Note: the PDK is modified. The flow below ran on IHP SG13G2 with a modified .lib file, in which the cells' delays, pin capacitances and power were randomly rescaled. The results are therefore not those of the original IHP SG13G2. The other PDK files (.lef, .gds, wire RC) are unchanged.

$ cat config.mk
export PLATFORM = ihp-sg13g2
export DESIGN_NAME = ballot_memory_unit
export DESIGN_NICKNAME = d
export VERILOG_FILES = /design/src/rtl/ballot_memory_unit.sv
export SDC_FILE = /design/constraint.sdc
export NUM_CORES = 1
export LEC_CHECK = 0
export ABC_AREA = 1
export BUFFER_PORTS_ARGS = -buffer_cell sg13g2_buf_2
export CAP_MARGIN = 20
export CELL_PAD_IN_SITES_DETAIL_PLACEMENT = 0
export CELL_PAD_IN_SITES_GLOBAL_PLACEMENT = 1
export CORE_ASPECT_RATIO = 0.7
export CORE_MARGIN = 20
export CORE_UTILIZATION = 45
export CTS_BUF_LIST = sg13g2_buf_4 sg13g2_buf_8
export DETAILED_ROUTE_END_ITERATION = 8
export LIB_FILES = /design/modified/sg13g2_stdcell_typ_1p20V_25C.lib
export PLACE_DENSITY_LB_ADDON = 0.1
export SYNTH_ARGS = -nofsm -noshare
export SYNTH_HDL_FRONTEND = slang
export SYNTH_SLANG_ARGS = --single-unit
$ cat constraint.sdc
create_clock -name clk -period 4.9 [get_ports clk]
set_input_delay 0.98 -clock clk [delete_from_list [all_inputs] [get_ports clk]]
set_output_delay 0.98 -clock clk [all_outputs]
set_load 0.01 [all_outputs]
$ cat src/rtl/ballot_memory_unit.sv
// Per-candidate saturating vote tally with a saturating grand total.
// Outputs are registered and show the selected candidate's post-vote count.
module ballot_memory_unit #(
   parameter int NUM_CANDIDATES = 16,
   parameter int COUNT_W        = 4,
   parameter int TOTAL_W        = 8
) (
   input  logic               clk,
   input  logic               rst_n,
   input  logic [3:0]         candidate_number,
   input  logic               vote_cast,
   output logic [3:0]         candidate_out,
   output logic [COUNT_W-1:0] vote_count,
   output logic [TOTAL_W-1:0] total_votes,
   output logic               saturated
);

   localparam logic [COUNT_W-1:0] CNT_MAX = '1;
   localparam logic [TOTAL_W-1:0] TOT_MAX = '1;
   localparam logic [4:0]         NUM_C   = 5'(NUM_CANDIDATES);

   function automatic logic [COUNT_W-1:0] sat_inc_cnt(input logic [COUNT_W-1:0] v);
      return (v == CNT_MAX) ? v : v + 1'b1;
   endfunction

   function automatic logic [TOTAL_W-1:0] sat_inc_total(input logic [TOTAL_W-1:0] v);
      return (v == TOT_MAX) ? v : v + 1'b1;
   endfunction

   // Sized to the full 4-bit index space so any candidate_number reads in range;
   // entries at or above NUM_CANDIDATES are never written and stay zero.
   logic [COUNT_W-1:0] mem_q [16];
   logic [3:0]         cand_q;
   logic [COUNT_W-1:0] count_q;
   logic [TOTAL_W-1:0] total_q;
   logic               sat_q;

   logic               cand_valid;
   logic [COUNT_W-1:0] cur_cnt;
   logic               accept;
   logic [COUNT_W-1:0] cnt_d;
   logic [TOTAL_W-1:0] total_d;

   always_comb begin
      cand_valid = ({1'b0, candidate_number} < NUM_C);
      cur_cnt    = mem_q[candidate_number];
      accept     = vote_cast && cand_valid && (cur_cnt != CNT_MAX);
      cnt_d      = accept ? sat_inc_cnt(cur_cnt) : cur_cnt;
      total_d    = accept ? sat_inc_total(total_q) : total_q;
   end

   // Register stage: tally update and bypassed readback on the same edge
   always_ff @(posedge clk or negedge rst_n) begin
      if (!rst_n) begin
         for (int i = 0; i < 16; i++) mem_q[i] <= '0;
         cand_q  <= '0;
         count_q <= '0;
         total_q <= '0;
         sat_q   <= 1'b0;
      end else begin
         if (accept) mem_q[candidate_number] <= cnt_d;
         cand_q  <= candidate_number;
         count_q <= cand_valid ? cnt_d : '0;
         total_q <= total_d;
         sat_q   <= cand_valid && (cnt_d == CNT_MAX);
      end
   end

   assign candidate_out = cand_q;
   assign vote_count    = count_q;
   assign total_votes   = total_q;
   assign saturated     = sat_q;

endmodule

$ cat ihp-sg13g2_excerpts/config.mk
# Excerpt of ihp-sg13g2/config.mk
# The design's config.mk overrides what is set with ?=.
export DONT_USE_CELLS += \
sg13g2_lgcp_1 \
sg13g2_sighold \
sg13g2_slgcp_1 \
sg13g2_dfrbp_2
export CORE_MARGIN ?= 17.5
export PLACE_DENSITY ?= 0.65
export MIN_ROUTING_LAYER    ?= Metal2
export MAX_ROUTING_LAYER    ?= Metal5
$ cat ihp-sg13g2_excerpts/tech.lef
# Excerpt of ihp-sg13g2/lef/sg13g2_tech.lef
LAYER Metal1
  TYPE ROUTING ;
  DIRECTION HORIZONTAL ;
  PITCH 0.42 ;
  WIDTH 0.16 ;
END Metal1
LAYER Metal2
  TYPE ROUTING ;
  DIRECTION VERTICAL ;
  PITCH 0.48 ;
  WIDTH 0.20 ;
END Metal2
LAYER Metal3
  TYPE ROUTING ;
  DIRECTION HORIZONTAL ;
  PITCH 0.42 ;
  WIDTH 0.20 ;
END Metal3
LAYER Metal4
  TYPE ROUTING ;
  DIRECTION VERTICAL ;
  PITCH 0.48 ;
  WIDTH 0.20 ;
END Metal4
LAYER Metal5
  TYPE ROUTING ;
  DIRECTION HORIZONTAL ;
  PITCH 0.42 ;
  WIDTH 0.20 ;
END Metal5
# Excerpt of ihp-sg13g2/lef/sg13g2_stdcell.lef
SITE CoreSite
  CLASS CORE ;
  SIZE 0.48 BY 3.78 ;
END CoreSite
$ cat ihp-sg13g2_excerpts/setRC.tcl
# Excerpt of ihp-sg13g2/setRC.tcl
# Resistance in kohm and capacitance in pF, per um of wire. Final timing uses extracted values instead.
set_layer_rc -layer Metal2 -resistance 2.53519E-03 -capacitance 1.69121E-04
set_layer_rc -layer Metal3 -resistance 1.54329E-03 -capacitance 1.82832E-04
set_layer_rc -layer Metal4 -resistance 6.31424E-04 -capacitance 1.66454E-04
set_layer_rc -layer Metal5 -resistance 6.84051E-04 -capacitance 8.57431E-05
set_wire_rc -signal -resistance 2.07259E-03 -capacitance 1.73072E-04
set_wire_rc -clock -resistance 2.48603E-03 -capacitance 1.44812E-04
$ cat ihp-sg13g2_excerpts/modified/cells.lib
/* modified .lib (not the original values) */
/* Excerpt of the modified library that the flow read. It holds, for a selection of cell families,
   the type with the most total area after synthesis of the first run. Some cells of the worst setup
   path after layout of the first run are included. Delay tables are given for some arcs of that
   path, cut to the rows and columns near its slews and loads. The other tables are samples, cut to
   their first index points. Other cells, attributes and tables are omitted. */
/* /design/modified/sg13g2_stdcell_typ_1p20V_25C.lib (modified) */
library (sg13g2_stdcell_typ_1p20V_25C) {
  delay_model : table_lookup;
  capacitive_load_unit (1,pf);
  leakage_power_unit : "1pW";
  time_unit : "1ns";
  voltage_unit : "1V";
  nom_voltage : 1.2;
  power_lut_template (POWER_7x7ds1) {
    variable_1 : input_transition_time;
    variable_2 : total_output_net_capacitance;
  }
  lu_table_template (TIMING_DELAY_7x7ds1) {
    variable_1 : input_net_transition;
    variable_2 : total_output_net_capacitance;
  }
  power_lut_template (passive_POWER_7x1ds1) {
    variable_1 : input_transition_time;
  }
  cell (sg13g2_a21oi_1) {
    area : 9.072;
    cell_leakage_power : 96.1607;
    pin (Y) {
      direction : "output";
      function : "!((A1*A2)+B1)";
      max_capacitance : 0.3;
      timing () {
        related_pin : "A1";
        timing_sense : negative_unate;
        timing_type : combinational;
        cell_fall (TIMING_DELAY_7x7ds1) {
          index_1 ("0.0186, 0.0966");
          index_2 ("0.001, 0.0234, 0.039");
          values ( \
            "0.0280359, 0.0953367, 0.140795", \
            "0.0487291, 0.125164, 0.171033" \
          );
        }
      }
      internal_power () {
        related_pin : "B1";
        rise_power (POWER_7x7ds1) {
          index_1 ("0.0186, 0.0966, 0.174");
          index_2 ("0.001, 0.0234, 0.039");
          values ( \
            "0.00216068, 0.00259179, 0.00255202", \
            "0.00210341, 0.00235201, 0.00239829", \
            "0.00225179, 0.00227825, 0.00233558" \
          );
        }
      }
    }
    pin (A1) {
      direction : "input";
      capacitance : 0.00373726;
      rise_capacitance : 0.00370254;
      fall_capacitance : 0.00377198;
    }
    pin (A2) {
      direction : "input";
      capacitance : 0.00378137;
      rise_capacitance : 0.00383882;
      fall_capacitance : 0.00372392;
    }
    pin (B1) {
      direction : "input";
      capacitance : 0.00356908;
      rise_capacitance : 0.00365651;
      fall_capacitance : 0.00348166;
    }
  }
  cell (sg13g2_and3_1) {
    area : 12.7008;
    cell_leakage_power : 70.3978;
    pin (X) {
      direction : "output";
      function : "(A*B*C)";
      max_capacitance : 0.3;
      timing () {
        related_pin : "A";
        timing_sense : positive_unate;
        timing_type : combinational;
        cell_rise (TIMING_DELAY_7x7ds1) {
          index_1 ("0.0186, 0.0966, 0.174");
          index_2 ("0.001, 0.0234");
          values ( \
            "0.0791124, 0.145647", \
            "0.107096, 0.17408", \
            "0.127467, 0.195802" \
          );
        }
      }
    }
    pin (A) {
      direction : "input";
      capacitance : 0.00223143;
      rise_capacitance : 0.00222517;
      fall_capacitance : 0.00223769;
    }
    pin (B) {
      direction : "input";
      capacitance : 0.00221268;
      rise_capacitance : 0.00224975;
      fall_capacitance : 0.00217562;
    }
    pin (C) {
      direction : "input";
      capacitance : 0.00221978;
      rise_capacitance : 0.00226742;
      fall_capacitance : 0.00217215;
    }
  }
  cell (sg13g2_buf_2) {
    area : 9.072;
    pin (X) {
      direction : "output";
      function : "A";
      max_capacitance : 0.6;
      timing () {
        related_pin : "A";
        timing_sense : positive_unate;
        timing_type : combinational;
        cell_rise (TIMING_DELAY_7x7ds1) {
          index_1 ("0.0186, 0.0966, 0.174");
          index_2 ("0.001, 0.0468, 0.078");
          values ( \
            "0.0515828, 0.116106, 0.15637", \
            "0.0860277, 0.151545, 0.191765", \
            "0.108314, 0.175195, 0.215476" \
          );
        }
      }
    }
    pin (A) {
      direction : "input";
      capacitance : 0.00259307;
      rise_capacitance : 0.00263637;
      fall_capacitance : 0.00254976;
    }
  }
  cell (sg13g2_buf_8) {
    area : 23.5872;
    cell_leakage_power : 325.564;
    pin (X) {
      direction : "output";
      function : "A";
      max_capacitance : 2.4;
    }
    pin (A) {
      direction : "input";
      capacitance : 0.00848012;
      rise_capacitance : 0.00862176;
      fall_capacitance : 0.00833849;
    }
  }
  cell (sg13g2_dfrbpq_1) {
    area : 48.9888;
    cell_leakage_power : 209.312;
    pin (Q) {
      direction : "output";
      function : "IQ";
      max_capacitance : 0.3;
      timing () {
        related_pin : "CLK";
        timing_sense : non_unate;
        timing_type : rising_edge;
        cell_rise (TIMING_DELAY_7x7ds1) {
          index_1 ("0.0186, 0.0966");
          index_2 ("0.001, 0.0234");
          values ( \
            "0.135991, 0.192754", \
            "0.168678, 0.225941" \
          );
        }
      }
    }
    pin (CLK) {
      direction : "input";
      capacitance : 0.00265889;
      rise_capacitance : 0.00285058;
      fall_capacitance : 0.00243526;
      internal_power () {
        rise_power (passive_POWER_7x1ds1) {
          index_1 ("0.0186, 0.0966");
          values ( \
            "0.0117096, 0.0113001" \
          );
        }
      }
    }
    pin (D) {
      direction : "input";
      capacitance : 0.00136284;
      rise_capacitance : 0.00135315;
      fall_capacitance : 0.00137253;
    }
    pin (RESET_B) {
      direction : "input";
      capacitance : 0.00488319;
      rise_capacitance : 0.00489273;
      fall_capacitance : 0.00487524;
    }
    ff (IQ,IQN) {
      clear : "RESET_B'";
      clocked_on : "CLK";
      next_state : "D";
    }
  }
  cell (sg13g2_inv_1) {
    area : 5.4432;
    cell_leakage_power : 42.8422;
    pin (Y) {
      direction : "output";
      function : "!(A)";
      max_capacitance : 0.3;
      timing () {
        related_pin : "A";
        timing_sense : negative_unate;
        timing_type : combinational;
        cell_fall (TIMING_DELAY_7x7ds1) {
          index_1 ("0.0186, 0.0966, 0.174");
          index_2 ("0.001, 0.0234, 0.039");
          values ( \
            "0.0131233, 0.0476178, 0.0703613", \
            "0.0261916, 0.077781, 0.102618", \
            "0.0332685, 0.100251, 0.129474" \
          );
        }
      }
    }
    pin (A) {
      direction : "input";
      capacitance : 0.00361299;
      rise_capacitance : 0.00367819;
      fall_capacitance : 0.00354779;
    }
  }
  cell (sg13g2_mux2_1) {
    area : 18.144;
    cell_leakage_power : 165.047;
    pin (X) {
      direction : "output";
      function : "(!S*A0)+(S*A1)";
      max_capacitance : 0.3;
      timing () {
        related_pin : "A0";
        timing_sense : positive_unate;
        timing_type : combinational;
        cell_rise (TIMING_DELAY_7x7ds1) {
          index_1 ("0.0186, 0.0966, 0.174");
          index_2 ("0.001, 0.0234");
          values ( \
            "0.0575442, 0.108982", \
            "0.0834113, 0.135091", \
            "0.101014, 0.153344" \
          );
        }
      }
    }
    pin (A0) {
      direction : "input";
      capacitance : 0.00280836;
      rise_capacitance : 0.00285124;
      fall_capacitance : 0.00276546;
    }
    pin (A1) {
      direction : "input";
      capacitance : 0.00291346;
      rise_capacitance : 0.00295617;
      fall_capacitance : 0.00287074;
    }
    pin (S) {
      direction : "input";
      capacitance : 0.00510081;
      rise_capacitance : 0.00514756;
      fall_capacitance : 0.00505407;
    }
  }
  cell (sg13g2_nand2_1) {
    area : 7.2576;
    cell_leakage_power : 38.1854;
    pin (Y) {
      direction : "output";
      function : "!(A*B)";
      max_capacitance : 0.3;
      timing () {
        related_pin : "B";
        timing_sense : negative_unate;
        timing_type : combinational;
        cell_fall (TIMING_DELAY_7x7ds1) {
          index_1 ("0.0186, 0.0966");
          index_2 ("0.001, 0.0234");
          values ( \
            "0.0287499, 0.105104", \
            "0.0489494, 0.135349" \
          );
        }
      }
      internal_power () {
        related_pin : "B";
        rise_power (POWER_7x7ds1) {
          index_1 ("0.0186, 0.0966, 0.174");
          index_2 ("0.001, 0.0234, 0.039");
          values ( \
            "0.00257032, 0.00276473, 0.00273221", \
            "0.00236931, 0.00258536, 0.0025922", \
            "0.0025226, 0.0025041, 0.00255299" \
          );
        }
      }
    }
    pin (A) {
      direction : "input";
      capacitance : 0.00354969;
      rise_capacitance : 0.003601;
      fall_capacitance : 0.00349839;
    }
    pin (B) {
      direction : "input";
      capacitance : 0.00366309;
      rise_capacitance : 0.00380812;
      fall_capacitance : 0.00351805;
    }
  }
  cell (sg13g2_nor2_1) {
    area : 7.2576;
    cell_leakage_power : 60.5342;
    pin (Y) {
      direction : "output";
      function : "!(A+B)";
      max_capacitance : 0.3;
      timing () {
        related_pin : "A";
        timing_sense : negative_unate;
        timing_type : combinational;
        cell_rise (TIMING_DELAY_7x7ds1) {
          index_1 ("0.0186, 0.0966");
          index_2 ("0.001, 0.0234");
          values ( \
            "0.0436258, 0.179834", \
            "0.068235, 0.212202" \
          );
        }
      }
    }
    pin (A) {
      direction : "input";
      capacitance : 0.00288865;
      rise_capacitance : 0.00286157;
      fall_capacitance : 0.00291572;
    }
    pin (B) {
      direction : "input";
      capacitance : 0.00277311;
      rise_capacitance : 0.00284313;
      fall_capacitance : 0.00270307;
    }
  }
  cell (sg13g2_o21ai_1) {
    area : 9.072;
    cell_leakage_power : 83.5824;
    pin (Y) {
      direction : "output";
      function : "!((A1+A2)*B1)";
      max_capacitance : 0.3;
      timing () {
        related_pin : "A1";
        timing_sense : negative_unate;
        timing_type : combinational;
        cell_rise (TIMING_DELAY_7x7ds1) {
          index_1 ("0.0186, 0.0966");
          index_2 ("0.001, 0.0234");
          values ( \
            "0.0568153, 0.190083", \
            "0.0810461, 0.217627" \
          );
        }
      }
    }
    pin (A1) {
      direction : "input";
      capacitance : 0.00424815;
      rise_capacitance : 0.00436487;
      fall_capacitance : 0.00413144;
    }
    pin (A2) {
      direction : "input";
      capacitance : 0.00420916;
      rise_capacitance : 0.0044447;
      fall_capacitance : 0.00397361;
    }
    pin (B1) {
      direction : "input";
      capacitance : 0.00404413;
      rise_capacitance : 0.00415752;
      fall_capacitance : 0.00393075;
    }
  }
  cell (sg13g2_xnor2_1) {
    area : 14.5152;
    cell_leakage_power : 134.389;
    pin (Y) {
      direction : "output";
      function : "!(A^B)";
      max_capacitance : 0.3;
    }
    pin (A) {
      direction : "input";
      capacitance : 0.00713967;
      rise_capacitance : 0.00718182;
      fall_capacitance : 0.00709752;
    }
    pin (B) {
      direction : "input";
      capacitance : 0.00646215;
      rise_capacitance : 0.0064892;
      fall_capacitance : 0.0064351;
    }
  }
  cell (sg13g2_xor2_1) {
    area : 14.5152;
    pin (X) {
      direction : "output";
      function : "(A^B)";
      max_capacitance : 0.3;
      timing () {
        related_pin : "B";
        timing_sense : non_unate;
        timing_type : combinational;
        cell_rise (TIMING_DELAY_7x7ds1) {
          index_1 ("0.0186, 0.0966, 0.174");
          index_2 ("0.039, 0.0648");
          values ( \
            "0.226837, 0.35036", \
            "0.253918, 0.377872", \
            "0.27738, 0.401345" \
          );
        }
      }
    }
    pin (A) {
      direction : "input";
      capacitance : 0.00729649;
      rise_capacitance : 0.00738334;
      fall_capacitance : 0.00720964;
    }
    pin (B) {
      direction : "input";
      capacitance : 0.00652222;
      rise_capacitance : 0.0066253;
      fall_capacitance : 0.00641915;
    }
  }
}
# results with the modified .lib
Word level (Yosys, flattened, before mapping)
Cells that the tools add are included.
- flip-flop bits (word level): 81
- bits of input ports: 7
- output and inout bits: 17
- logic and storage cells: 41
- add/sub/neg operators: 2
- order comparisons: 2
- eq/ne operators: 4
- muxes and demuxes: 8
- bitwise gates (word level): 2
- reductions and logical operators: 3
- operator list (cell ; count):
    64-bit bitwise mux ; 1
    4-bit two-way mux ; 5
    4-bit binary-select mux with 4-bit select ; 1
    4-bit demux with 4-bit select ; 1
    8-bit by 1-bit adder with 8-bit output, second input constant ; 1
    4-bit equality test, second input constant ; 2
    8-bit equality test, second input constant ; 1
    5-bit greater-or-equal comparator, second input constant ; 1
    5-bit by 1-bit < comparator with 1-bit output, second input constant ; 1
    4-bit NOT with 5-bit output ; 1
    4-bit by 1-bit adder with 4-bit output, second input constant ; 1
    4-bit inequality test, second input constant ; 1
    1-bit logical AND ; 2
    2-bit AND reduction ; 1
    1-bit NOT ; 1

Longest topological paths before layout
Gate-level depths: netlist of the first run.
- depth after elaboration: 8
- depth in mapped cells: 19
- mapped depth without buffers: 17

Least setup slack after synthesis of the first run
No wires, ideal clock.
- path kind: input to register
- from: input candidate_number[1]
- to: register mem_q[33] in the netlist's numbering
- library setup time: 103 ps
- data arrival time: 2119 ps
- required time: 4797 ps
- path slack: 2677 ps
- stages: 16
- buffers on the path: 3
- cell sequence: buf_8 > nor2_2 > buf_8 > nand2_2 > nand2_2 > inv_2 > a21oi_2 > a21oi_2 > nand2_2 > nand2_1 > inv_1 > a21oi_2 > nand2_2 > xor2_1 > buf_8 > a21oi_2
- word-level cells in the longest chain between the ends: 8
- elaborated cells between the ends (all ways): 16
- classes of those cells: add/sub: 1; order compare: 2; eq/ne: 2; mux: 8; bitwise: 1; reduce/logical: 2
- RTL lines (element ; line ; RTL):
    start, declared ; 10 ; input logic [3:0] candidate_number,
    4-bit NOT with 5-bit output (not written as such) (*) ; 46, 61 ;
    4-bit binary-select mux with 4-bit select ; 46 ; cur_cnt = mem_q[candidate_number];
    4-bit two-way mux (not written as such) (2 in series) ; 46 ;
    4-bit by 1-bit adder with 4-bit output (tied with other cells) ; 23 ; return (v == CNT_MAX) ? v : v + 1'b1;
    4-bit two-way mux or 1-bit logical AND (tied branches) ; 23, 47 ;
    4-bit two-way mux ; 48 ; cnt_d = accept ? sat_inc_cnt(cur_cnt) : cur_cnt;
    64-bit bitwise mux ; 61 ; if (accept) mem_q[candidate_number] <= cnt_d;
    end signal, assigned by index ; 61 ;
    end, declared ; 32 ; logic [COUNT_W-1:0] mem_q [16];
Mark *: on every way between the ends. The rest lies on a longest branch, timed or not. The select of a mux whose other input is x is not followed.
A chain may end at the register's enable or synchronous reset.

Worst setup path in the final report of the first run
- from: input candidate_number[1]
- to: register mem_q[21] in the netlist's numbering
The elaborated chain is that of the path after synthesis.

The excerpt's cells in the synthesized netlist of the first run
- cells by type (cell type ; count ; total area (um2)):
    dfrbpq_1 ; 81 ; 3968.1
    nand2_1 ; 155 ; 1124.9
    a21oi_1 ; 44 ; 399.2
    inv_1 ; 69 ; 375.6
    mux2_1 ; 16 ; 290.3
    nor2_1 ; 40 ; 290.3
    buf_8 ; 4 ; 94.3
    xnor2_1 ; 2 ; 29.0
    buf_2 ; 3 ; 27.2
    xor2_1 ; 1 ; 14.5
    and3_1 ; 1 ; 12.7
    o21ai_1 ; 1 ; 9.1
    types not in the excerpt (13) ; 63 ; 696.7
    total ; 480 ; 7332.0

Worst setup path after layout of the first run, arc by arc
With extracted wires. A load is pins plus wire; the timer also models wire resistance, so a delay can differ from the table's value at that load.
- path kind: input to register
- input arrival: 0.9800 ns
- arc by arc (cell type ; pins ; transitions ; input wire delay (ns) ; slew at the input (ns) ; fanout ; output load (pF) ; cell delay (ns) ; output arrival (ns)):
    buf_2 ; A->X ; rise->rise ; 0.0000 ; 0.0001 ; 5 ; 0.0195 ; 0.0693 ; 1.0494
    buf_1 ; A->X ; rise->rise ; 0.0002 ; 0.0451 ; 6 ; 0.0439 ; 0.1689 ; 1.2185
    nor2_2 ; A->Y ; rise->fall ; 0.0006 ; 0.1689 ; 4 ; 0.0204 ; 0.1149 ; 1.3340
    buf_1 ; A->X ; fall->fall ; 0.0002 ; 0.0795 ; 8 ; 0.0549 ; 0.1872 ; 1.5214
    nand2_1 ; A->Y ; fall->rise ; 0.0019 ; 0.1602 ; 1 ; 0.0048 ; 0.0576 ; 1.5809
    nand2_1 ; B->Y ; rise->fall ; 0.0000 ; 0.0449 ; 1 ; 0.0039 ; 0.0459 ; 1.6269
    inv_1 ; A->Y ; fall->rise ; 0.0000 ; 0.0299 ; 1 ; 0.0066 ; 0.0266 ; 1.6535
    a21oi_1 ; A1->Y ; rise->fall ; 0.0001 ; 0.0236 ; 1 ; 0.0070 ; 0.0474 ; 1.7010
    nor2_1 ; A->Y ; fall->rise ; 0.0001 ; 0.0417 ; 1 ; 0.0090 ; 0.1001 ; 1.8012
    nand2_2 ; B->Y ; rise->fall ; 0.0001 ; 0.0938 ; 4 ; 0.0239 ; 0.0923 ; 1.8936
    nand2_1 ; A->Y ; fall->rise ; 0.0002 ; 0.0732 ; 1 ; 0.0042 ; 0.0399 ; 1.9337
    inv_1 ; A->Y ; rise->fall ; 0.0000 ; 0.0306 ; 2 ; 0.0111 ; 0.0318 ; 1.9655
    a21oi_2 ; A1->Y ; fall->rise ; 0.0001 ; 0.0272 ; 3 ; 0.0161 ; 0.0641 ; 2.0297
    nand2_2 ; A->Y ; rise->fall ; 0.0002 ; 0.0649 ; 2 ; 0.0099 ; 0.0508 ; 2.0807
    xor2_1 ; B->X ; fall->rise ; 0.0001 ; 0.0390 ; 7 ; 0.0529 ; 0.2999 ; 2.3807
    buf_1 ; A->X ; rise->rise ; 0.0011 ; 0.3757 ; 8 ; 0.0488 ; 0.2570 ; 2.6388
    buf_1 ; A->X ; rise->rise ; 0.0013 ; 0.1880 ; 4 ; 0.0332 ; 0.1848 ; 2.8249
    a21oi_2 ; A1->Y ; rise->fall ; 0.0001 ; 0.1301 ; 1 ; 0.0034 ; 0.0549 ; 2.8799
- data arrival time: 2.8800 ns
- required time: 5.0043 ns
- path slack: 2.1244 ns

# results with the modified .lib
==> results of run 1 <==
registers in the layout, summed over array words and instances (netlist names):
register,count
mem_q,64
total_votes,8
saturated,1
vote_count,4
candidate_out,4
cells by family (layout without fill, tap and decap cells):
group | Yosys count | in the layout | synth area share
multiplexers | 16 | 16 | 0.0396
XOR/XNOR | 3 | 3 | 0.00594
buffers and inverters | 83 | 160 | 0.0797
AND/OR/NAND/NOR | 239 | 239 | 0.252
AO/OA/AOI/OAI | 58 | 58 | 0.0812
flip-flops | 81 | 81 | 0.541
critical path, stage by stage:
cell and delay, ps:
buf_2 70, buf_1 170, nor2_2 110, buf_1 190
nand2_1 60, nand2_1 50, inv_1 30, a21oi_1 50
nor2_1 100, nand2_2 90, nand2_1 40, inv_1 30
a21oi_2 60, nand2_2 50, xor2_1 300, buf_1 260
buf_1 180, a21oi_2 50
final cells by class:
| cell class | count | area (um2) | area share |
|---|---|---|---|
| Clock buffer | 17 | 401 | 0.0496 |
| Clock inverter | 15 | 81.6 | 0.0101 |
| Multi-Input combinational cell | 316 | 2780 | 0.344 |
| Timing Repair Buffer | 56 | 448 | 0.0554 |
| Sequential cell | 81 | 3970 | 0.491 |
| Inverter | 72 | 405 | 0.0501 |
path summary, 6_finish.rpt:
path	to	slack, ps	cells after the start
setup reg to reg	mem_q[21]$_DFFE_PN0P_	3230	14
hold / removal	total_votes[3]$_DFFE_PN0P_	240	2
min in group asynchronous	mem_q[61]$_DFFE_PN0P_	970	1
setup / recovery	mem_q[21]$_DFFE_PN0P_	2120	18
max in group asynchronous	total_votes[2]$_DFFE_PN0P_	3260	4
hold reg to reg	total_votes[3]$_DFFE_PN0P_	240	2
cell usage in the layout (no fill, tap or decap), types with 3 or more instances in the layout:
| cell | netlist | routed |
|---|---|---|
| buf_8 | 4 | 17 |
| a21oi_1 | 44 | 44 |
| nand2_2 | 12 | 12 |
| nor2_2 | 3 | 3 |
| nand3_1 | 23 | 23 |
| nand2_1 | 155 | 155 |
| buf_2 | 3 | 23 |
| dfrbpq_1 | 81 | 81 |
| buf_1 | 0 | 33 |
| a21oi_2 | 12 | 12 |
| inv_1 | 69 | 84 |
| mux2_1 | 16 | 16 |
| nor2_1 | 40 | 40 |
synth_stat cells, drive strengths merged:
library cell  instances
nand3                23
and2                  1
buf                  11
o21ai                 1
nor2b                 1
dfrbpq               81
and3                  1
nand2               167
nor2                 43
nand2b                1
xor2                  1
mux2                 16
a21o                  1
a21oi                56
inv                  72
xnor2                 2
nand3b                1
nand4                 1
stage by stage:
stage / total power, W / setup slack (ps) / cells / util
CTS: 0.00209 / 2090 / 557 / 0.521
finish: 0.00208 / 2120 / 557 / 0.521
global placement: 0.00157 / 1950 / 525 / 0.489
floorplan: 0.00146 / 2680 / 480 / -
global route: 0.00216 / 1950 / 557 / 0.521
detailed placement: 0.00157 / 1890 / 525 / 0.489
per-layer routing:
metal / up-vias / GRT usage / part of all wire
Metal1: 1692 / - / -
Metal3: 10 / 0.133 / 0.54
Metal4: 0 / 0 / 0.0033
Metal5: - / 0 / 0
Metal2: 1417 / 0.139 / 0.46
power by group through the flow:
stage	Clock, W	Sequential (W)	Combinational, W
finish	0.000519	0.00126	0.000300
detailed placement	0	0.00127	0.000301
CTS	0.000526	0.00126	0.000304
floorplan	0	0.00125	0.000208
global route	0.000555	0.00127	0.000336
global placement	0	0.00127	0.000298
==> results.md, run 1 <==
* Status: finished with violations
* Failing checks: fanout limit
* Post_cts resized at 0
* Pwr dens at 257 mW/mm2
* Worst hold slack at about 240 ps
* Crit path time final at 2780 ps
* DIE AREA at 0.0283 mm2
* Metal2 wire length at 6.19 mm
* NetSw at about 0.00042 W
* DRT Pass-1 Iters at 4
* Die Wd at between 150 and 200 um
* TAP cells at 0
* H-tree levels at 4
* Max-slew violations at 0
* Mapped Cells at 480
* Clock power share at 0.250
* Max VDD drop at 6.26 mV
* Initial Utilization at 0.472
* Initial antenna violation count at 0
* Post-CTS setup buffers at 0
* Crit path from: candidate_number[1]
* Synth top area cells: dfrbpq_1 54%, nand2_1 15%, a21oi_1 5.4%
* DRC violations left at 0
* Grt ovf at 0
* # diodes at 0
* Lkg Pwr at 291 nW
* Hold wc startpoint: total_votes[3]$_DFFE_PN0P_
* ANT nets after route at 0
* Global-route wire length before repair at 21.5 mm
* Max-cap violations at 0
* Mapped Avg Cell Area at 15.3 um2
* Metal3 WL at 7.23 mm
* Critical Path AT at 2880 ps
* Final WL at 13.5 mm
* Nature of the critical path startpoint: primary input
* Sequential power share at 0.606
* Final instance area at between 0.008 and 0.009 mm2
* Largest net degree at the start of global routing at 17
* WP data required at around 5000 ps
* Metal4 routed WL at 45 um
* Clk_skew at 3.35 ps
* Max-fanout violation count at 1
* # clock sinks at just over 80
* RSZ-0062 raised after global routing: false
* Slew Limit Headroom at 0.850
* Final Cycle Share at 0.566
* Internal at 0.00166 W
* Final HPWL DP at 10.7 mm
* Post-synthesis cell type count at 25
* IO Pins at 24
* Final Hold Viols at 0
* Post-synthesis sequential area ratio at 0.541
* Wire per inst at 24.2 um
* Routability cong. at 0.459
* Total number of yosys warnings at 1
* Via/cell ratio at 5.60
* Area leader, netlist: dfrbpq_1
* Hold_buf cts at 0
* Core Footprint at 0.0155 mm2
* Flops & latches, synth at a little over 80
* Root Driver: buf_8
* GRT Util Overall at 0.0681
* IO buf count at 23
* Clk pin slew, worst setup/hold paths at roughly 30 ps
* WS Path Type: primary input to flip-flop
* Worst Max-Slew Pin Slew at 376 ps
* Setup total negative slack at 0 ps
* Worst setup EP type: flip-flop
* Combinational share of power at 0.144
* Synthesis-to-finish area growth at 10.2%
* CTS tree: built
* Net count after synthesis at between 400 and 500
* Initial DRC count at 103
* Row cnt at 27
* Worst skew pair latency at 210 ps
* Setup Viol. Count Final at 0
* Fmax achieved at between 0.3 and 0.4 GHz
* Vias in the first global route at 3380
* Synth top area share at 0.541
* Layout Nets at around 550
* Placed cell areas at 0.00760 mm2
* Vias at about 3100
* Cts bufs inserted at 17
* Sw frac at 0.202
* Worst hold path class: flip-flop to flip-flop
* Die H at 147 um
* Clock Tree Buf Depth at 2
* Number of fill cells in the layout at 917
* Crit-path max FO at 8
* Synthesized area at 0.00733 mm2
* Worst R2R Start: mem_q[20]$_DFFE_PN0P_
* Fraction of layout cells with a size suffix above 1 at 0.126
(Power assumes the default switching activity.)
==> run 2, diff against run 1 <==
--- a/config.mk
+++ b/config.mk
@@ -5,7 +5,7 @@
 export SDC_FILE = /design/constraint.sdc
 export NUM_CORES = 1
 export LEC_CHECK = 0
-export ABC_AREA = 1
+export ABC_AREA = 0
 export BUFFER_PORTS_ARGS = -buffer_cell sg13g2_buf_2
 export CAP_MARGIN = 20
 export CELL_PAD_IN_SITES_DETAIL_PLACEMENT = 0
==> constraint.sdc (replaced) <==
create_clock -name clk -period 2.45 [get_ports clk]
set_input_delay 0.49 -clock clk [delete_from_list [all_inputs] [get_ports clk]]
set_output_delay 0.49 -clock clk [all_outputs]
set_load 0.01 [all_outputs]
# results with the modified .lib
==> run 2 against run 1 <==
Against the previous run: the run still ends with fanout limit unresolved; register-to-register slack got worse by 2100 ps; via count decreased by 23%; critical path depth decreased by 9; area after synthesis decreased by 4.4%; setup slack got worse by 1500 ps; sequential power increased by 92%; core utilization about the same; cell count decreased by 37%; total power increased by 90%; critical path type unchanged; clock skew increased by 1.6 ps; routed wire length decreased by 13%; largest cell class unchanged; count of clock-buffer cells in the layout unchanged.
==> results.md, run 2 <==
* CP top delay family: buffers and inverters
* Main synth FF type: dfrbpq_1
* H-tree levels at 4
* Layout Nets at 344
* Max-slew violations at 0
* Critical Path AT at 1920 ps
* Worst R2R Start: mem_q[51]$_DFFE_PN0P_
* Clock Tree Buf Depth at 2
* WP data required at 2560 ps
* Sequential power share at 0.614
* Clock power share at 0.262
* Critical R2R Capture: mem_q[42]$_DFFE_PN0P_
* Synthesis-to-finish area growth at 8.49%
* Mapped Avg Cell Area at roughly 25 um2
* Worst setup margin at 635 ps
* Worst hold path class: flip-flop to flip-flop
* Xor and xnor area share after synthesis at 0.0124
* ANT nets after route at 0
* Via/cell ratio at 6.84
* Root Driver: buf_8
* Max-fanout violation count at 1
* Wire per inst at between 30 and 40 um
* Worst hold slack at 249 ps
* Initial DRC count at roughly 120
* Worst Reg-to-Reg Cells at 7
* IO Pins at 24
* Hold_buf cts at 0
* GRT Util Overall at 0.0603
* Final Cycle Share at 0.741
* Pwr dens at 518 mW/mm2
* Final Hold Viols at 0
* Crit-path max FO at 8
* Final HPWL DP at slightly below 9 mm
* Net count after synthesis at 287
* Combinational share of power at 0.125
* # diodes at 0
* Final WL at between 10 and 15 mm
* Die Wd at 189 um
* Vias in the first global route at 2756
* Crit path time final at around 1800 ps
* Post-synthesis cell type count at 29
* Fraction of layout cells with a size suffix above 1 at 0.149
* Post-synthesis compound-gate area fraction at 0.0460
* Worst skew pair latency at 210 ps
* Number of fill cells in the layout at 763
* Setup Viol. Count Final at 0
* Crit-path slowest cell: nand3_1
* TAP cells at 0
* Routability cong. at 0.474
* DIE AREA at 0.0273 mm2
* Hold wc startpoint: total_votes[4]$_DFFE_PN0P_
* Nature of the critical path startpoint: primary input
* Internal at 0.00326 W
* Worst-path cell chain: buf_2, buf_2, mux4_1, a22oi_1, nand2_2, nand4_1, buf_1, nand3_1, mux2_1
* Global-route wire length before repair at between 15 and 20 mm
* Setup total negative slack at 0 ps
* Flops & latches, synth at 81
* Vias at 2394
* Inst Count DP at ~320
* Initial Utilization at 0.480
* CTS tree: built
* DRC violations left at 0
* Hold depth at 1
* Max VDD drop at 4.04 mV
* Slew Limit Headroom at 0.883
* Synthesized area at 0.00701 mm2
* WS Path Type: primary input to flip-flop
* Lkg Pwr at between 200 and 300 nW
* Synth top area cells: dfrbpq_1 57%, mux2_1 14%, mux4_1 8.2%
* Cts bufs inserted at 17
* Mux cell area share after synthesis at 0.226
* Worst Max-Slew Pin Slew at 294 ps
* WHS Endpoint: total_votes[4]$_DFFE_PN0P_
* Post-synthesis simple-gate area fraction at 0.0991
* CP max stage delay at between 200 and 300 ps
* Clk_skew at 4.92 ps
* Max-cap violations at 0
* Most frequent cells in the layout: 81 x dfrbpq_1, 56 x mux2_1, 30 x buf_1
* Sequential standard cell area at approximately 0.0040 mm2
* # clock sinks at roughly 80
* DRT Pass-1 Iters at 4
* Sw frac at 0.173
* Synth top cells by count: 81 x dfrbpq_1, 56 x mux2_1, 19 x nand3_1
* Dpl ws at between 400 and 500 ps
* Most frequent cell after synthesis: dfrbpq_1
* Top register by number of flip-flops: mem_q
* Synth top area share at 0.566
* Failing checks: fanout limit
* Clk pin slew, worst setup/hold paths at 30 ps
* Worst Path Buf+Inv at 3
* Post-synthesis sequential area ratio at 0.566
* Largest family of logic cells by synthesized area: multiplexers
* Grt ovf at 0
* IO buf count at 23
* Initial antenna violation count at 0
* Total power draw at between 0.003 and 0.004 W
* Area leader, netlist: dfrbpq_1
* Post-CTS setup buffers at 0
* Total number of yosys warnings at 1
* NetSw at 0.000682 W
* Fmax achieved at about 0.55 GHz
* Max reg flops at 64
* Core Footprint at roughly 0.015 mm2
* Post_cts resized at 0
* Largest net degree at the start of global routing at 17
* Status: finished with violations
* Non-Filler Instances at 350
* Mapped Cells at 280
* Critical Path Most Common Cell: buf_2
* Row cnt at 26
* Most common cell after layout, fill and taps aside: dfrbpq_1
* R2R Setup Slk at around 1200 ps
* Die H at 144 um
* RSZ-0062 raised after global routing: false
* Multi-input gate area at 0.00269 mm2
* Worst setup EP type: flip-flop
==> run 2: cell count changes after synthesis, moves of 5 or more <==
cell      before  now
a22oi_1        0    6
nand2_1      155    4
nor2_1        40   15
a21o_1         1   17
a21oi_2       12    1
buf_1          0    5
inv_1         69    2
a21oi_1       44    2
nand2_2       12    4
nand4_1        1    7
nand2b_1       1    8
mux2_1        16   56
mux4_1         0   15
==> run 2: cells by family (layout without fill, tap and decap cells) <==
family,after synthesis,count (layout)
AO/OA/AOI/OAI,27,27
XOR/XNOR,6,6
buffers and inverters,20,90
flip-flops,81,81
multiplexers,71,71
AND/OR/NAND/NOR,75,75
==> run 2: how the worst max path moves through the flow <==
stage / startpoint / endpoint / slack [ps] / cells past startpoint
after CTS: candidate_number[1] / mem_q[61]$_DFFE_PN0P_ / 650 / 9
after floorplan: candidate_number[1] / mem_q[27]$_DFFE_PN0P_ / 930 / 10
final: candidate_number[1] / mem_q[42]$_DFFE_PN0P_ / 630 / 9
after detailed placement: candidate_number[1] / mem_q[61]$_DFFE_PN0P_ / 440 / 9
after global placement: candidate_number[0] / mem_q[58]$_DFFE_PN0P_ / 450 / 10
after global routing: candidate_number[1] / mem_q[61]$_DFFE_PN0P_ / 550 / 9
==> run 2: layout make-up <==
type / count / area share
repair buffers: 56 / 0.0596
clock inverters: 15 / 0.0107
multi-input cells: 179 / 0.354
inverters: 2 / 0.00143
flip-flops and latches: 81 / 0.522
clock buffers: 17 / 0.0527
==> run 2: metrics by stage <==
step	utilization	area (um2)
2_1_floorplan	-	7010
3_3_place_gp	0.487	7130
3_5_place_dp	0.487	7130
4_1_cts	0.520	7610
5_1_grt	0.520	7610
6_report	0.520	7610
==> run 2: per-layer routing <==
layer / up-vias / global-route usage / share of wire / routed length (um)
Metal1: 1229 / - / - / -
Metal3: 20 / 0.120 / 0.55 / 6440
Metal2: 1145 / 0.121 / 0.44 / 5160
Metal4: 0 / 0 / 0.011 / 126
Metal5: - / 0 / 0 / 0
==> run 2: worst register-to-register path: stages (launching register included) <==
cell      delay (ps)
dfrbpq_1         160
mux4_1           160
a22oi_1          110
nand2_2           90
nand4_1           80
buf_1            170
nand3_1          290
mux2_1           150
==> run 2: power groups by stage <==
stage / Sequential, W / Clock, W / Combinational (W)
after CTS: 0.00242 / 0.00105 / 0.000498
after global placement: 0.00243 / 0 / 0.000497
after detailed placement: 0.00243 / 0 / 0.000498
after global routing: 0.00244 / 0.00109 / 0.000536
after floorplan: 0.00241 / 0 / 0.000340
final: 0.00242 / 0.00103 / 0.000491
==> run 3, diff against run 2 <==
==> constraint.sdc (replaced) <==
create_clock -name clk -period 1.65 [get_ports clk]
set_input_delay 0.33 -clock clk [delete_from_list [all_inputs] [get_ports clk]]
set_output_delay 0.33 -clock clk [all_outputs]
set_load 0.01 [all_outputs]
# results with the modified .lib
==> run 3 against run 2 <==
Against the previous run: the run still ends with fanout limit unresolved; via count grew 1.3%; critical path depth stayed put; global-route usage rose by 0.14 points; hold slack barely moved; register-to-register slack got worse by 710 ps; sequential share of layout area shrank 1.9 points; core utilization is 1.9 points higher; routed wire length rose by 2.2%; count of clock-buffer cells in the layout stayed put.
==> results.md, run 3 (synthesis gave the netlist of run 2 again) <==
* Final WL at 12.0 mm
* Max reg flops at 64
* Max-fanout violation count at 1
* DIE AREA at 0.0273 mm2
* Worst setup margin at about 280 ps
* Core Footprint at roughly 0.015 mm2
* CTS tree: built
* Global-route wire length before repair at 19.0 mm
* Fraction of layout cells with a size suffix above 1 at 0.181
* Max-slew violations at 0
* Failing checks: fanout limit
* Final Cycle Share at 0.830
* Post_cts resized at 0
* Vias in the first global route at around 2800
* Metal4 routed WL at 53 um
* IO Pins at 24
* Post-CTS setup buffers at 0
* TAP cells at 0
* Final Hold Viols at 0
* Routability cong. at 0.479
* Worst skew pair latency at approximately 210 ps
* Worst Max-Slew Pin Slew at 307 ps
* Die H at 144 um
* Clk_skew at between 5 and 6 ps
* DRC violations left at 0
* Layout Nets at roughly 370
* Die Wd at ~190 um
* Final HPWL DP at 9.07 mm
* Hold_buf cts at 0
* Metal3 WL at around 6.2 mm
* Most common cell after layout, fill and taps aside: dfrbpq_1
* WS Path Type: primary input to flip-flop
* Fmax achieved at 0.730 GHz
* # clock sinks at 81
* IO buf count at 23
* Clk pin slew, worst setup/hold paths at around 30 ps
* Most frequent cells in the layout: 81 x dfrbpq_1, 56 x mux2_1, 36 x buf_1
* Worst setup EP type: flip-flop
* Setup total negative slack at 0 ps
* Crit path time final at 1370 ps
* Cts bufs inserted at 17
* Grt ovf at 0
* Status: finished with violations
* Lkg Pwr at 273 nW
* WP data required at between 1500 and 2000 ps
* Max-cap violations at 0
* Top Metal Used: Metal4
* Worst hold path class: flip-flop to flip-flop
* Setup Viol. Count Final at 0
* Root Driver: buf_8
* Vias at roughly 2400
* DRT Pass-1 Iters at 4
* Via/cell ratio at 6.54
* Metal2 wire length at 5.72 mm
* Synthesis-to-finish area growth at 12.5%
* Pwr dens at 746 mW/mm2
* Initial DRC count at 104
* Slew Limit Headroom at 0.877
* Largest net degree at the start of global routing at 17
* Worst hold slack at between 200 and 250 ps
* Crit-path max FO at 7
* ANT nets after route at 0
* # diodes at 0
* Dpl ws at roughly 50 ps
* Initial Utilization at 0.480
* Row cnt at 26
* Wire per inst at 32.3 um
* Initial antenna violation count at 0
* H-tree levels at 4
* GRT Util Overall at 0.0617
* Clock Tree Buf Depth at 2
* Max VDD drop at about 15 mV
* Critical Path AT at 1480 ps
* Nature of the critical path startpoint: primary input
* Top register by number of flip-flops: mem_q
* RSZ-0062 raised after global routing: false
## run 3: cell types whose count changed in the layout (fill, tap and decap cells not counted), sizes merged
cell / delta
buf: +21
## run 3: report_power, final
group / switching, W / internal (W) / total [W]
registers: 0.000164 / 0.00342 / 0.00359
logic: 0.000323 / 0.000439 / 0.000763
clock network: 0.000535 / 0.00100 / 0.00154
## run 3: worst max-delay path, cell delays in order
cell,delay (ps)
buf_2,70
buf_4,120
mux4_1,170
mux2_1,80
mux2_1,120
nand4_1,80
buf_2,130
nand3_1,230
mux2_1,140
## run 3: worst paths after layout
check                                                start                    endpoint  slack, ps  cells after the start
worst min register to register  total_votes[4]$_DFFE_PN0P_  total_votes[4]$_DFFE_PN0P_        250                      1
max in group asynchronous                            rst_n       mem_q[58]$_DFFE_PN0P_        860                      3
worst max register to register       mem_q[28]$_DFFE_PN0P_       mem_q[46]$_DFFE_PN0P_        440                      8
worst min-delay path            total_votes[4]$_DFFE_PN0P_  total_votes[4]$_DFFE_PN0P_        250                      1
min in group asynchronous                            rst_n       mem_q[36]$_DFFE_PN0P_        330                      1
worst max-delay path                   candidate_number[0]        mem_q[2]$_DFFE_PN0P_        280                      9
## run 3: layout make-up
class                   instances  area [um2]
repair buffers                 77         737
clock buffers                  17         401
fillers                       786        6730
clock inverters                15        81.6
flip-flops and latches         81        3970
multi-input cells             179        2690
inverters                       2        10.9
## run 3: per-layer routing
metal / track usage / vias to the layer above
Metal1: - / 1270
Metal2: 0.128 / 1144
Metal3: 0.119 / 11
Metal4: 0 / 0
Metal5: 0 / -
## run 3: per-stage QoR
step	util	cell area, um2	std cells	total power, W
6_report	0.540	7890	371	0.00589
3_5_place_dp	0.507	7410	339	0.00438
2_1_floorplan	-	7010	280	0.00409
4_1_cts	0.540	7890	371	0.00592
5_1_grt	0.540	7890	371	0.00610
3_3_place_gp	0.507	7410	339	0.00438
